### src/rtl/pe_systolic_os_drain.sv
// pe_systolic_os_drain: output-stationary systolic PE with pipelined multiplier, saturating accumulation and drain chain
module pe_systolic_os_drain #(
   parameter int DATA_W   = 8,
   parameter int ACC_W    = 32,
   parameter int MUL_PIPE = 1,
   parameter int SATURATE = 1
) (
   input  logic              clk,
   input  logic              rst,
   input  logic              clear,
   input  logic              valid_in,
   input  logic              last_in,
   input  logic              signed_mode,
   input  logic [DATA_W-1:0] a_in,
   input  logic [DATA_W-1:0] b_in,
   output logic [DATA_W-1:0] a_out,
   output logic [DATA_W-1:0] b_out,
   output logic              valid_out,
   output logic              last_out,
   output logic              signed_out,
   output logic [ACC_W-1:0]  acc_out,
   output logic              done,
   output logic              ovf,
   input  logic              drain_load,
   input  logic              drain_shift,
   input  logic [ACC_W-1:0]  drain_in,
   input  logic              drain_vin,
   output logic [ACC_W-1:0]  drain_out,
   output logic              drain_vout
);
   localparam int PW = 2*DATA_W+1;
   localparam logic [1:0] IDLE = 2'd0, RUN = 2'd1, DONE = 2'd2;

   if (ACC_W < 2*DATA_W+1 || MUL_PIPE < 0 || MUL_PIPE > 2) begin : g_bad
      $error("pe_systolic_os_drain: illegal parameter combination");
   end

   logic [1:0]          state;
   logic [2*DATA_W-1:0] sprod, uprod;
   logic [PW-1:0]       prod, p_prod;
   logic                p_valid, p_last, p_signed;
   logic [ACC_W:0]      base, p_ext, sum;
   logic                ov;
   logic [ACC_W-1:0]    nxt;

   always_comb begin
      sprod = $signed({{DATA_W{a_in[DATA_W-1]}}, a_in}) * $signed({{DATA_W{b_in[DATA_W-1]}}, b_in});
      uprod = {{DATA_W{1'b0}}, a_in} * {{DATA_W{1'b0}}, b_in};
      prod  = signed_mode ? {sprod[2*DATA_W-1], sprod} : {1'b0, uprod};
   end

   if (MUL_PIPE == 0) begin : g_comb
      assign p_prod   = prod;
      assign p_valid  = valid_in;
      assign p_last   = last_in;
      assign p_signed = signed_mode;
   end else begin : g_pipe
      logic [PW-1:0]       sp [MUL_PIPE];
      logic [MUL_PIPE-1:0] sv, sl, ss;
      always_ff @(posedge clk) begin
         sp[0] <= prod;
         for (int i = 1; i < MUL_PIPE; i++) sp[i] <= sp[i-1];
         sl <= MUL_PIPE'({sl, last_in});
         ss <= MUL_PIPE'({ss, signed_mode});
         sv <= rst || clear ? '0 : MUL_PIPE'({sv, valid_in});
      end
      assign p_prod   = sp[MUL_PIPE-1];
      assign p_valid  = sv[MUL_PIPE-1];
      assign p_last   = sl[MUL_PIPE-1];
      assign p_signed = ss[MUL_PIPE-1];
   end

   // one extra bit of headroom makes overflow a simple look at the top two sum bits
   always_comb begin
      p_ext = {{(ACC_W-2*DATA_W){p_prod[PW-1]}}, p_prod};
      base  = state == RUN ? {p_signed & acc_out[ACC_W-1], acc_out} : '0;
      sum   = base + p_ext;
      ov    = p_signed ? sum[ACC_W] ^ sum[ACC_W-1] : sum[ACC_W];
      nxt   = !ov || SATURATE == 0 ? sum[ACC_W-1:0] :
              !p_signed ? '1 :
              sum[ACC_W] ? {1'b1, {(ACC_W-1){1'b0}}} : {1'b0, {(ACC_W-1){1'b1}}};
   end

   always_ff @(posedge clk) begin
      a_out      <= rst ? '0 : a_in;
      b_out      <= rst ? '0 : b_in;
      valid_out  <= rst ? 1'b0 : valid_in;
      last_out   <= rst ? 1'b0 : last_in;
      signed_out <= rst ? 1'b0 : signed_mode;
   end

   always_ff @(posedge clk) begin
      if (rst || clear) begin
         state   <= IDLE;
         acc_out <= '0;
         ovf     <= 1'b0;
      end else if (p_valid) begin
         state   <= p_last ? DONE : RUN;
         acc_out <= nxt;
         ovf     <= ov | (state == RUN && ovf);
      end
   end

   always_ff @(posedge clk) begin
      drain_out  <= rst ? '0 : drain_load ? acc_out : drain_shift ? drain_in : drain_out;
      drain_vout <= rst ? 1'b0 : drain_load ? done : drain_shift ? drain_vin : drain_vout;
   end

   assign done = state == DONE;
endmodule
### config.mk
export PLATFORM = asap7
export DESIGN_NAME = pe_systolic_os_drain
export DESIGN_NICKNAME = d
export VERILOG_FILES = /design/src/rtl/pe_systolic_os_drain.sv
export SDC_FILE = /design/constraint.sdc
export NUM_CORES = 1
export LEC_CHECK = 0
export BUFFER_PORTS_ARGS = -buffer_cell BUFx2_ASAP7_75t_R
export CAP_MARGIN = 20
export CORE_MARGIN = 1
export CORE_UTILIZATION = 60
export CORNER = TC
export CTS_CLUSTER_DIAMETER = 40
export DETAILED_ROUTE_END_ITERATION = 12
export HOLD_SLACK_MARGIN = 5.0
export PLACE_DENSITY_LB_ADDON = 0.08
export SLEW_MARGIN = 20
export SYNTH_ARGS = -nofsm -noshare
export SYNTH_HDL_FRONTEND = slang
export SYNTH_SLANG_ARGS = --single-unit
### constraint.sdc
# times in ps, capacitances in fF
create_clock -name clk -period 860 [get_ports clk]
set_input_delay 43 -clock clk [delete_from_list [all_inputs] [get_ports clk]]
set_output_delay 43 -clock clk [all_outputs]
set_load 3 [all_outputs]
-- Yosys cells after proc, flatten, opt, wreduce, memory -nomap -nowiden
Memories as Yosys holds them, arrays and structs flattened.
Cells that the tools add are included.
- memories: 1
- RAM bits: 17
- output and inout port bits: 86
- flip-flop bits (word level): 90
- memory list (name ; words ; width ; rd ports ; clocked after memory_dff ; write ports ; RTL line ; source):
    g_pipe.sp ; 1 ; 17 ; 1 ; 0 ; 1 ; 58 ; logic [PW-1:0] sp [MUL_PIPE];
- multipliers: 2
- bitwise logic cells: 3
- equal/unequal tests: 2
- reductions and logical operators: 3
- mux-type cells: 11
- add/sub/neg operators: 1
- operators with widths (kind ; number):
    32-bit two-way mux ; 5
    33-bit adder ; 1
    33-bit two-way mux ; 1
    8-bit by 8-bit multiplier with 16-bit output ; 2
    17-bit two-way mux ; 1
    1-bit two-way mux ; 3
    2-bit by 1-bit == test with 1-bit output, second input constant ; 1
    2-bit == test, second input constant ; 1
    2-bit two-way mux ; 1
    2-bit nonzero test ; 1
    1-bit bitwise AND ; 1
    1-bit logical AND ; 1
    1-bit logical OR ; 1
    1-bit OR ; 1
    1-bit bitwise XOR ; 1

-- Longest topological paths before layout
Gate-level depths: netlist of the first run.
- depth after elaboration: 6
- mapped depth: 23
- gate-level depth less buffers: 21

-- Least setup slack after synthesis of the first run
No wires, ideal clock.
- path kind: input-to-reg
- from: in b_in[3]
- to: mem g_pipe.sp[0][14] (netlist name)
- stages: 19
- slack: 104.7 ps
- data arrival time: 735.9 ps
- path through: BUFx2 -> NAND2x1 -> FAx1 -> XNOR2x2 -> XNOR2x2 -> XNOR2x2 -> XNOR2x2 -> XNOR2x2 -> FAx1 -> XNOR2x2 -> OR4x1 -> AND2x2 -> OA211x2 -> OR3x1 -> MAJx2 -> MAJx2 -> AO32x1 -> XNOR2x2 -> AO21x1
- word-level cells in the longest chain between the ends: 2
- elaborated cells on any way between the ends: 3
- those cells by class: mul: 2; mux: 1
- RTL lines (element ; RTL line ; source):
    start: declaration ; 15 ; input logic [DATA_W-1:0] b_in,
    8-bit by 8-bit multiplier with 16-bit output, on equally long branches ; 48, 47 ;
    17-bit two-way mux * ; 49 ; prod = signed_mode ? {sprod[2*DATA_W-1], sprod} : {1'b0, uprod};
    via prod[14] ; 40 ; logic [PW-1:0] prod, p_prod;
    end: declaration ; 58 ;
The timed path passes the listed nets; every way through them passes the cells marked *.

-- Worst setup path after layout of the first run
- from: in a_in[5]
- to: mem g_pipe.sp[0][15] (netlist name)
- word-level cells in the longest chain between the ends: 2
- elaborated cells on any way between the ends: 3
- those cells by class: mul: 2; mux: 1
- RTL lines (element ; RTL line ; source):
    start: declaration ; 14 ; input logic [DATA_W-1:0] a_in,
    8-bit by 8-bit multiplier with 16-bit output, on equally long branches ; 48, 47 ;
    17-bit two-way mux * ; 49 ;
    via prod[15] ; 40 ;
Marked as above.

==> flow_summary_export.csv, run 1 <==
group,metric,value,unit
cts,clkLatencyLatePin,69,ps
setup_path,start_kind,"input port",
hold_path,worstHoldPathType,"input port to flop",
final_layout,fin_util,64.3,%
global_route,grt_overflow,0,
sta,maxSlewViolCount,0,
setup_path,worstSetupPathType,"input port to flop",
setup_path,critical_path.n_buffers_inverters,2,
placement,gpl.final_weighted_congestion,0.595,
synthesis,synth.yosys.warnings,1,
cts,count_of_buffers_added_by_post_cts_timing_repair_for_setup,0,
synthesis,synth_compound_gate_area_share,21.5,%
synthesis,synthMostInstantiatedCell,"INVx1",
sta,max_freq,1360,MHz
routing,m4WireLength,298,um
setup_path,critical_path.most_common_cell,"XNOR2x2",
floorplan,fp.dieArea,351,um2
final_layout,multi_input_area,120,um2
global_route,vias_in_the_first_global_route,11000,
setup_path,critical_path_required,923,ps
final_layout,fraction_of_layout_cells_with_a_size_suffix_above_1,48.2,%
global_route,grt_first_pass_wirelength,5420,um
floorplan,chipHeight,18.7,um
routing,drt_pass1_iterations,5,
setup_path,cp.arrival,801,ps
cts,cts-buffers-inserted,9,
sta,timing.max_slew.rel_slack,22.8,%
sta,grt_setup_unrepaired,"no",
sta,setup_viol,0,
final_layout,areaGrowthSynthToFinish,5.25,%
final_layout,ff_latch_area,31.2,um2
setup_path,worstPathMaxFanout,10,
routing,routedLengthm2,1330,um
setup_path,cpPeakStageDelay,75,ps
cts,clock_path_buffers,2,
routing,postRouteAntennaNets,0,
sta,max_slew.worst_pin.slew,247,ps
sta,setup-tns-final,0,ps
sta,final_hold_viols,0,
synthesis,synthesized_netlist_net_count,1480,
synthesis,post_synth_and_or_nand_nor_area_fraction,21.5,%
setup_path,crit_family,"XOR/XNOR gates",
floorplan,floorplan.initialDensity,61.1,%
routing,drt-wirelength-per-cell,2.16,um
cts,cts_tree,"built",
setup_path,timing.reg2reg.worst_path_depth,14,
cts,clk_transition_reported_paths,30,ps
routing,top_signal_layer_used,"M5",
placement,preCtsSetupSlack,61.4,ps
floorplan,ioPinCount,143,
job,max_cap_viol_count,0,
setup_path,chain_of_cells_forming_the_critical_path,"BUFx2, BUFx2, NAND2x1, FAx1, XNOR2x2, XNOR2x2, XNOR2x2, XNOR2x2, XNOR2x2, FAx1, XNOR2x2, OR4x1, AND2x2, OA211x2, OR3x1, MAJx2, MAJx2, AO32x1, MAJx2, AO22x1",
synthesis,netlist_instances,1370,
routing,drt-total-wl,3400,um
setup_path,worstSetupEndpointType,"flop",
hold_path,min_delay_path_depth,3,
sta,final.period_utilization,85.8,%
routing,wl_m3,1700,um
synthesis,syn-mean-instance-area,0.123,um2
final_layout,n_fill_cell,1600,
floorplan,floorplan.die.width,18.7,um
routing,via_count,11900,
cts,ctsRootBufferMaster,"BUFx4",
synthesis,async_sr_flop_fraction,0,%
synthesis,syn-cell-area,168,um2
cts,cts_num_sinks,107,
synthesis,synth_area_leaders,"DFFHQNx1 (19%), XNOR2x2 (14%), FAx1 (6.4%), OA211x2 (6.0%), AND2x2 (5.6%)",
synthesis,netlist.top_cell.by_area,"DFFHQNx1",
floorplan,placement_rows,61,
synthesis,synth_flop_cell,"DFFHQNx1",
routing,drtIter0Drc,293,
final_layout,final_net_count,1557,
synthesis,synth_adder_area_share,10.6,%
setup_path,timing.critical_path.depth,20,
power,power.density,4700,nW/um2
sta,setup_slack,122,ps
synthesis,synth_comb_area_leader,"compound AO/OA/AOI/OAI gates",
status,status,"finished clean",
sta,finalClockSkew,6.07,ps
synthesis,synth_common_cells,"INVx1 (162), XNOR2x2 (150), AND2x2 (107), DFFHQNx1 (107), OA211x2 (87)",
routing,drc,0,
cts,cts_htree_levels,3,
global_route,grt_use_total,11.7,%
placement,port_buffers,142,
power,power.ir.vdd_worst,0.00197,V
synthesis,synth_top_cell_area_share,18.6,%
synthesis,yosysSeqAreaShare,18.6,%
floorplan,core,275,um2
final_layout,num_antenna_cells,0,
placement,dpl.hpwl,2580,um
setup_path,highest_delay_cell_along_the_critical_path,"FAx1",
power,leakagePower,0.149,uW
synthesis,synth-xor-area-share,17.8,%
synthesis,synth_cell_types,45,
routing,vias_per_cell,7.57,
synthesis,synth.ff_latch_count,107,
sta,final_period_minus_worst_setup_slack,738,ps
global_route,pin_count_of_the_biggest_net_entering_global_routing,67,
==> cells in the final DEF (no fill, tap or decap), drive strengths merged, types with 7 or more instances in the layout <==
cell type,instances
AO21,52
MAJ,53
AND4,28
INV,181
NOR2,36
AO32,13
DFFHQN,107
OA21,25
AO221,7
OAI21,41
OR3,36
XOR2,32
OR4,12
BUF,177
NAND2,86
AND2,107
XNOR2,154
FA,53
OA211,87
AOI211,35
AOI21,9
AND3,54
OR2,32
==> path summary, 6_finish.rpt <==
kind                 endpoint  startpoint  slack [ps]
max          g_pipe.sp[0][15]     a_in[5]         122
min                 g_pipe.sl     last_in           8
max reg2reg       acc_out[10]    state[0]         206
min reg2reg          state[1]   g_pipe.sl          61
==> logic make-up after synthesis <==
kind of cell,Yosys count
AOI/OAI and AO/OA,294
xor gates and xnor gates,186
adders and majority gates,106
buffers and inverters,277
DFF,107
and+or+nand+nor,400
==> timing repair <==
action | in CTS | in global routing
hold buffers | 10 | 1
gates resized for setup | 0 | 0
endpoints found under the hold margin | 10 | 1
==> worst reg2reg max path, stage delays in order (launching register included) <==
cell and delay, ps:
DFFHQNx1 68, INVx4 46, NAND2x1 32, OR3x1 41, FAx1 35, INVx1 14, OR5x1 48, AO222x2 50
AO31x2 26, NAND2x2 20, AOI221x1 27, NOR3x1 31, OA211x2 125, OAI21x1 43, OA211x2 46
==> power by group <==
group          leakage, uW  total, uW  switching, uW  internal (uW)
Combinational        0.122        544            245            299
Sequential          0.0241        202           29.2            173
Clock              0.00221       85.6           51.0           34.6
Total                0.149        832            325            506
==> stage by stage <==
| stage | instances | hold slack, ps | power [uW] | instance area [um2] |
|---|---|---|---|---|
| after floorplan | 1370 | 32.4 | 715 | 168 |
| after global placement | 1547 | 49.8 | 746 | 174 |
| after detailed placement | 1547 | 49.9 | 751 | 174 |
| after CTS | 1572 | 5.52 | 833 | 177 |
| after global routing | 1573 | 5.42 | 861 | 177 |
| final | 1573 | 8.25 | 832 | 177 |
==> final cells by class <==
| cell class | instances | share of cell area, % |
|---|---|---|
| Timing Repair Buffer | 165 | 6.90 |
| Tap cell | 122 | 2.01 |
| Multi-Input combinational cell | 986 | 67.9 |
| Inverter | 178 | 4.60 |
| Clock buffer | 12 | 0.849 |
| Sequential cell | 107 | 17.6 |
| Clock inverter | 3 | 0.140 |
==> flip-flops by register name, indices dropped and copies added (netlist names), 2 cells and up <==
signal     cells
g_pipe.sp     17
b_out          8
state          2
drain_out     32
acc_out       32
a_out          8
==> metal layers <==
layer | GRT usage, % | vias up
M1 | - | 4615
M2 | 27.8 | 6600
M3 | 24.9 | 626
M4 | 1.92 | 70
M5 | 2.05 | 0
M6 | 0 | 0
M7 | 0 | -
Power figures use the tool's default switching activity.
==> run 2: changes to the inputs <==
--- a/config.mk
+++ b/config.mk
@@ -7,7 +7,7 @@
 export LEC_CHECK = 0
 export BUFFER_PORTS_ARGS = -buffer_cell BUFx2_ASAP7_75t_R
 export CAP_MARGIN = 20
-export CORE_MARGIN = 1
+export CORE_MARGIN = 1.2
 export CORE_UTILIZATION = 60
 export CORNER = TC
 export CTS_CLUSTER_DIAMETER = 40
==> run 2 against run 1 <==
  * Flip-flop and latch count unchanged
  * Clock skew increased by 0.62 ps
  * Worst hold slack improved by 0.43 ps
  * Setup slack got worse by 0.085 ps
  * Combinational power about the same
  * Design area about the same
  * Routed wire length decreased by 0.35%
  * Total power about the same
  * Die area increased by 4.3%
==> flow_summary_export.csv, run 2 (synthesized netlist as in run 1, its figures left out) <==
group,metric,value,unit
floorplan,placement_rows,61,
power,power.share.sequential,24.2,%
power,logic_pwr_share,65.5,%
cts,cts-buffers-inserted,9,
placement,dpl.hpwl,2600,um
setup_path,start_kind,"input port",
sta,maxSlewViolCount,0,
final_layout,mostFrequentLayoutCell,"INVx1",
placement,placedCellCount,1546,
routing,drt-wirelength-per-cell,2.15,um
cts,clock_path_buffers,2,
global_route,pin_count_of_the_biggest_net_entering_global_routing,67,
power,leakagePower,0.148,uW
routing,vias_per_cell,7.63,
final_layout,instances_no_fill,1574,
setup_path,critical_path_required,925,ps
setup_path,setup.worst_path.start,"a_in[5]",
floorplan,chipHeight,19.1,um
final_layout,mostFrequentLayoutCells,"INVx1 (162), BUFx2 (155), XNOR2x2 (150), AND2x2 (107), DFFHQNx1 (107)",
setup_path,r2r_start,"state[0]",
sta,final_hold_viols,0,
power,share_clk_of_total_power,10.3,%
setup_path,worstPathMaxFanout,10,
final_layout,fraction_of_layout_cells_with_a_size_suffix_above_1,48.2,%
power,power.ir.vdd_worst,0.00192,V
global_route,grt_use_total,11.1,%
routing,drc,0,
sta,grt_setup_unrepaired,"no",
cts,cts_htree_levels,3,
floorplan,fp.dieArea,366,um2
setup_path,r2r_end,"acc_out[7]",
routing,drtIter0Drc,351,
cts,ctsRootBufferMaster,"BUFx4",
setup_path,timing.reg2reg.worst_path_depth,15,
sta,setup_slack,122,ps
cts,cts_num_sinks,107,
routing,via_count,12000,
global_route,grt_overflow,0,
global_route,grt_first_pass_wirelength,5400,um
floorplan,core,275,um2
power,cell_internal_power,507,uW
final_layout,num_antenna_cells,0,
sta,setup_viol,0,
power,fin_total_pwr,831,uW
cts,count_of_buffers_added_by_post_cts_timing_repair_for_setup,0,
hold_path,worst_hold_startpoint,"a_in[6]",
sta,max_freq,1350,MHz
setup_path,worstSetupPathType,"input port to flop",
placement,preCtsSetupSlack,65.4,ps
cts,clkLatencyLatePin,70,ps
routing,drt_pass1_iterations,4,
routing,drt-total-wl,3390,um
setup_path,cp.arrival,803,ps
setup_path,worst_setup_path_endpoint,"g_pipe.sp[0][15]",
final_layout,final_net_count,1557,
cts,cts_tree,"built",
global_route,vias_in_the_first_global_route,10900,
sta,finalClockSkew,6.68,ps
cts,clk_transition_reported_paths,32,ps
sta,final.period_utilization,85.8,%
routing,postRouteAntennaNets,0,
hold_path,worstHoldPathType,"input port to flop",
final_layout,areaGrowthSynthToFinish,5.28,%
sta,timing.max_slew.rel_slack,25.3,%
floorplan,floorplan.die.width,19.1,um
sta,max_slew.worst_pin.slew,239,ps
floorplan,ioPinCount,143,
power,p_sw_share,39.0,%
setup_path,worstSetupEndpointType,"flop",
job,max_cap_viol_count,0,
sta,worst_hold_slack,8.69,ps
placement,port_buffers,142,
sta,final_period_minus_worst_setup_slack,738,ps
power,sw_power,324,uW
final_layout,reg_top3,"acc_out x32, drain_out x32, g_pipe.sp x17",
status,status,"finished clean",
power,power.density,4700,nW/um2
setup_path,rrSetupSlack,193,ps
placement,gpl.final_weighted_congestion,0.577,
floorplan,floorplan.initialDensity,61.1,%
sta,setup-tns-final,0,ps
-- run 2: changes by cell type in the layout (fill, tap and decap cells not counted), sizes merged --
| cell | delta |
|---|---|
| BUF | +2 |
| INV | -1 |
-- run 2: per-stage QoR --
stage | utilization [%] | instance area [um2]
final | 64.4 | 177
after global routing | 64.4 | 177
after CTS | 64.3 | 177
after detailed placement | 63.4 | 174
after global placement | 63.4 | 174
after floorplan | - | 168
-- run 2: power by group through the flow --
stage | Clock [uW] | Combinational (uW) | Sequential [uW]
finish | 85.2 | 544 | 202
global route | 90.7 | 568 | 203
CTS | 86.6 | 545 | 201
detailed placement | 0 | 543 | 208
global placement | 0 | 539 | 208
floorplan | 0 | 524 | 191
-- run 2: layout make-up --
class	instances	area [um2]
clock buffer	14	1.63
clock inverter	2	0.175
fill	1604	97.9
inverter	178	8.14
multi-input combinational	986	120
sequential	107	31.2
tap	122	3.56
timing repair buffer	165	12.2
-- run 2: how the worst min path moves through the flow --
stage,endpoint,slack [ps],cells after the start
final,a_out[6],9,2
after global routing,b_out[4],6,2
after CTS,a_out[3],6,2
after detailed placement,g_pipe.sl,50,1
after global placement,g_pipe.sl,50,1
after floorplan,g_pipe.sl,32,0
-- run 2: metal layers --
metal / track usage [%] / wire (um)
M7: 0 / 0
M6: 0 / 0
M5: 1.96 / 69
M4: 2.24 / 310
M3: 22.9 / 1670
M2: 26.7 / 1340
-- run 2: what timing repair did --
item                                    in CTS  in global routing
resized for setup                            0                  0
hold endpoints to repair                    11                  1
endpoints found under the setup margin       0                  0
hold buffers                                11                  1
-- run 2: critical path, stage by stage --
cell	delay [ps]
BUFx2	15
BUFx2	30
NAND2x1	27
FAx1	77
XNOR2x2	49
XNOR2x2	34
XNOR2x2	37
XNOR2x2	31
XNOR2x2	39
FAx1	66
XNOR2x2	52
OR4x1	37
AND2x2	24
OA211x2	37
OR3x1	37
MAJx2	37
MAJx2	32
AO32x1	37
MAJx2	32
AO22x1	27
==> run 3: changes to the inputs <==
--- a/config.mk
+++ b/config.mk
@@ -10,10 +10,12 @@
 export CORE_MARGIN = 1.2
 export CORE_UTILIZATION = 60
 export CORNER = TC
+export CTS_BUF_LIST = BUFx4_ASAP7_75t_R BUFx8_ASAP7_75t_R
 export CTS_CLUSTER_DIAMETER = 40
 export DETAILED_ROUTE_END_ITERATION = 12
 export HOLD_SLACK_MARGIN = 5.0
 export PLACE_DENSITY_LB_ADDON = 0.08
+export SKIP_CTS_REPAIR_TIMING = 1
 export SLEW_MARGIN = 20
 export SYNTH_ARGS = -nofsm -noshare
 export SYNTH_HDL_FRONTEND = slang
==> run 3 against run 2 <==
  * Critical path depth unchanged
  * Clock power decreased by 5.9%
  * Flip-flop and latch count unchanged
  * Die area unchanged
  * Combinational power about the same
  * First-iteration DRC count decreased by 9.4%
  * Worst hold slack improved by 1.0 ps
  * Critical path type unchanged
==> flow_summary_export.csv, run 3 (synthesized netlist as in run 1, its figures left out) <==
group,metric,value,unit
placement,gpl.final_weighted_congestion,0.577,
global_route,vias_in_the_first_global_route,10900,
hold_path,min_delay_worst_endpoint,"a_out[6]",
routing,drt_pass1_iterations,4,
final_layout,mostFrequentLayoutCells,"INVx1 (162), BUFx2 (154), XNOR2x2 (150), AND2x2 (107), DFFHQNx1 (107)",
routing,routedLengthm2,1350,um
global_route,grt_use_total,11.1,%
job,max_cap_viol_count,0,
final_layout,mostFrequentLayoutCell,"INVx1",
floorplan,ioPinCount,143,
cts,cts-buffers-inserted,9,
global_route,pin_count_of_the_biggest_net_entering_global_routing,67,
final_layout,num_antenna_cells,0,
placement,placedCellCount,1546,
floorplan,floorplan.die.width,19.1,um
final_layout,fin_util,64.3,%
global_route,grt_overflow,0,
status,status,"finished clean",
sta,final_period_minus_worst_setup_slack,736,ps
cts,clk_transition_reported_paths,31,ps
setup_path,timing.reg2reg.worst_path_depth,15,
floorplan,chipHeight,19.1,um
cts,cts_num_sinks,107,
final_layout,areaGrowthSynthToFinish,5.19,%
hold_path,min_delay_path_depth,2,
routing,drc,0,
setup_path,chain_of_cells_forming_the_critical_path,"BUFx2, BUFx2, NAND2x1, FAx1, XNOR2x2, XNOR2x2, XNOR2x2, XNOR2x2, XNOR2x2, FAx1, XNOR2x2, OR4x1, AND2x2, OA211x2, OR3x1, MAJx2, MAJx2, AO32x1, MAJx2, AO22x1",
placement,port_buffers,142,
power,power.density,4680,nW/um2
setup_path,r2r_start,"state[0]",
sta,grt_setup_unrepaired,"no",
sta,setup_viol,0,
placement,dpl.hpwl,2600,um
hold_path,worstHoldPathType,"input port to flop",
cts,clkLatencyLatePin,70,ps
floorplan,floorplan.initialDensity,61.1,%
final_layout,fraction_of_layout_cells_with_a_size_suffix_above_1,48.2,%
routing,drt-wirelength-per-cell,2.15,um
cts,clock_path_buffers,2,
setup_path,rrSetupSlack,190,ps
sta,maxSlewViolCount,0,
setup_path,crit_family,"adder cells",
sta,max_slew.worst_pin.slew,245,ps
setup_path,cpPeakStageDelay,76,ps
power,power.ir.vdd_worst,0.00191,V
setup_path,start_kind,"input port",
routing,m4WireLength,305,um
final_layout,final_net_count,1557,
sta,finalClockSkew,6.05,ps
sta,final.period_utilization,85.6,%
floorplan,core,275,um2
power,leakagePower,0.148,uW
final_layout,reg_top3,"acc_out x32, drain_out x32, g_pipe.sp x17",
hold_path,worst_hold_startpoint,"a_in[6]",
floorplan,placement_rows,61,
setup_path,highest_delay_cell_along_the_critical_path,"FAx1",
final_layout,instances_no_fill,1574,
routing,drt-total-wl,3380,um
sta,timing.max_slew.rel_slack,23.3,%
floorplan,fp.dieArea,366,um2
sta,setup-tns-final,0,ps
routing,postRouteAntennaNets,0,
setup_path,worstSetupEndpointType,"flop",
setup_path,critical_path_required,925,ps
routing,vias_per_cell,7.55,
setup_path,worstPathMaxFanout,10,
routing,via_count,11900,
cts,cts_tree,"built",
routing,drtIter0Drc,318,
setup_path,critical_path.most_common_cell,"XNOR2x2",
global_route,grt_first_pass_wirelength,5400,um
setup_path,worstSetupPathType,"input port to flop",
cts,ctsRootBufferMaster,"BUFx4",
sta,final_hold_viols,0,
routing,wl_m3,1660,um
setup_path,critical_path.n_buffers_inverters,2,
sta,max_freq,1360,MHz
setup_path,r2r_end,"acc_out[12]",
cts,cts_htree_levels,3,
setup_path,cp.arrival,801,ps
==> run 3: how the worst max path moves through the flow <==
stage,startpoint,to,depth (start not counted)
floorplan,b_in[3],g_pipe.sp[0][14],19
global placement,b_in[3],g_pipe.sp[0][14],19
detailed placement,b_in[3],g_pipe.sp[0][14],19
CTS,b_in[3],g_pipe.sp[0][15],19
global route,a_in[5],g_pipe.sp[0][15],20
finish,a_in[5],g_pipe.sp[0][15],20
==> run 3: metal layers <==
| layer | share of wire, % | track usage, % |
|---|---|---|
| M2 | 40 | 26.7 |
| M3 | 49 | 22.9 |
| M4 | 9.0 | 2.33 |
| M5 | 2.0 | 1.96 |
| M6 | 0 | 0 |
| M7 | 0 | 0 |
==> run 3: worst reg2reg max path: stages (launching register included) <==
cell      delay [ps]
DFFHQNx1          53
BUFx3             35
INVx4             51
NAND2x1           24
OR3x1             41
FAx1              33
INVx1             14
OR5x1             48
AO222x2           51
AO31x2            26
NAND2x2           20
AOI221x1          28
NOR3x1            32
OA211x2          123
OAI21x1           41
OA211x2           46
==> run 3: layout make-up <==
class	count	area (um2)
timing repair buffer	165	12.2
sequential	107	31.2
clock inverter	4	0.292
inverter	178	8.14
clock buffer	12	1.37
multi-input combinational	986	120
tap	122	3.56
fill	1606	98.1
==> run 3: per-stage QoR <==
| stage | cell area (um2) | power, uW | hold slack (ps) | setup slack [ps] |
|---|---|---|---|---|
| 5_1_grt | 177 | 858 | 5.60 | 107 |
| 6_report | 177 | 826 | 9.73 | 124 |
| 3_3_place_gp | 174 | 747 | 49.8 | 71.9 |
| 2_1_floorplan | 168 | 715 | 32.4 | 105 |
| 4_1_cts | 176 | 827 | -32.0 | 144 |
| 3_5_place_dp | 174 | 751 | 49.8 | 65.4 |
==> run 3: power breakdown <==
part	internal [uW]	total (uW)	switching, uW
clock	30.6	80.2	49.6
sequential	173	202	28.9
combinational	299	545	246
total	502	826	324
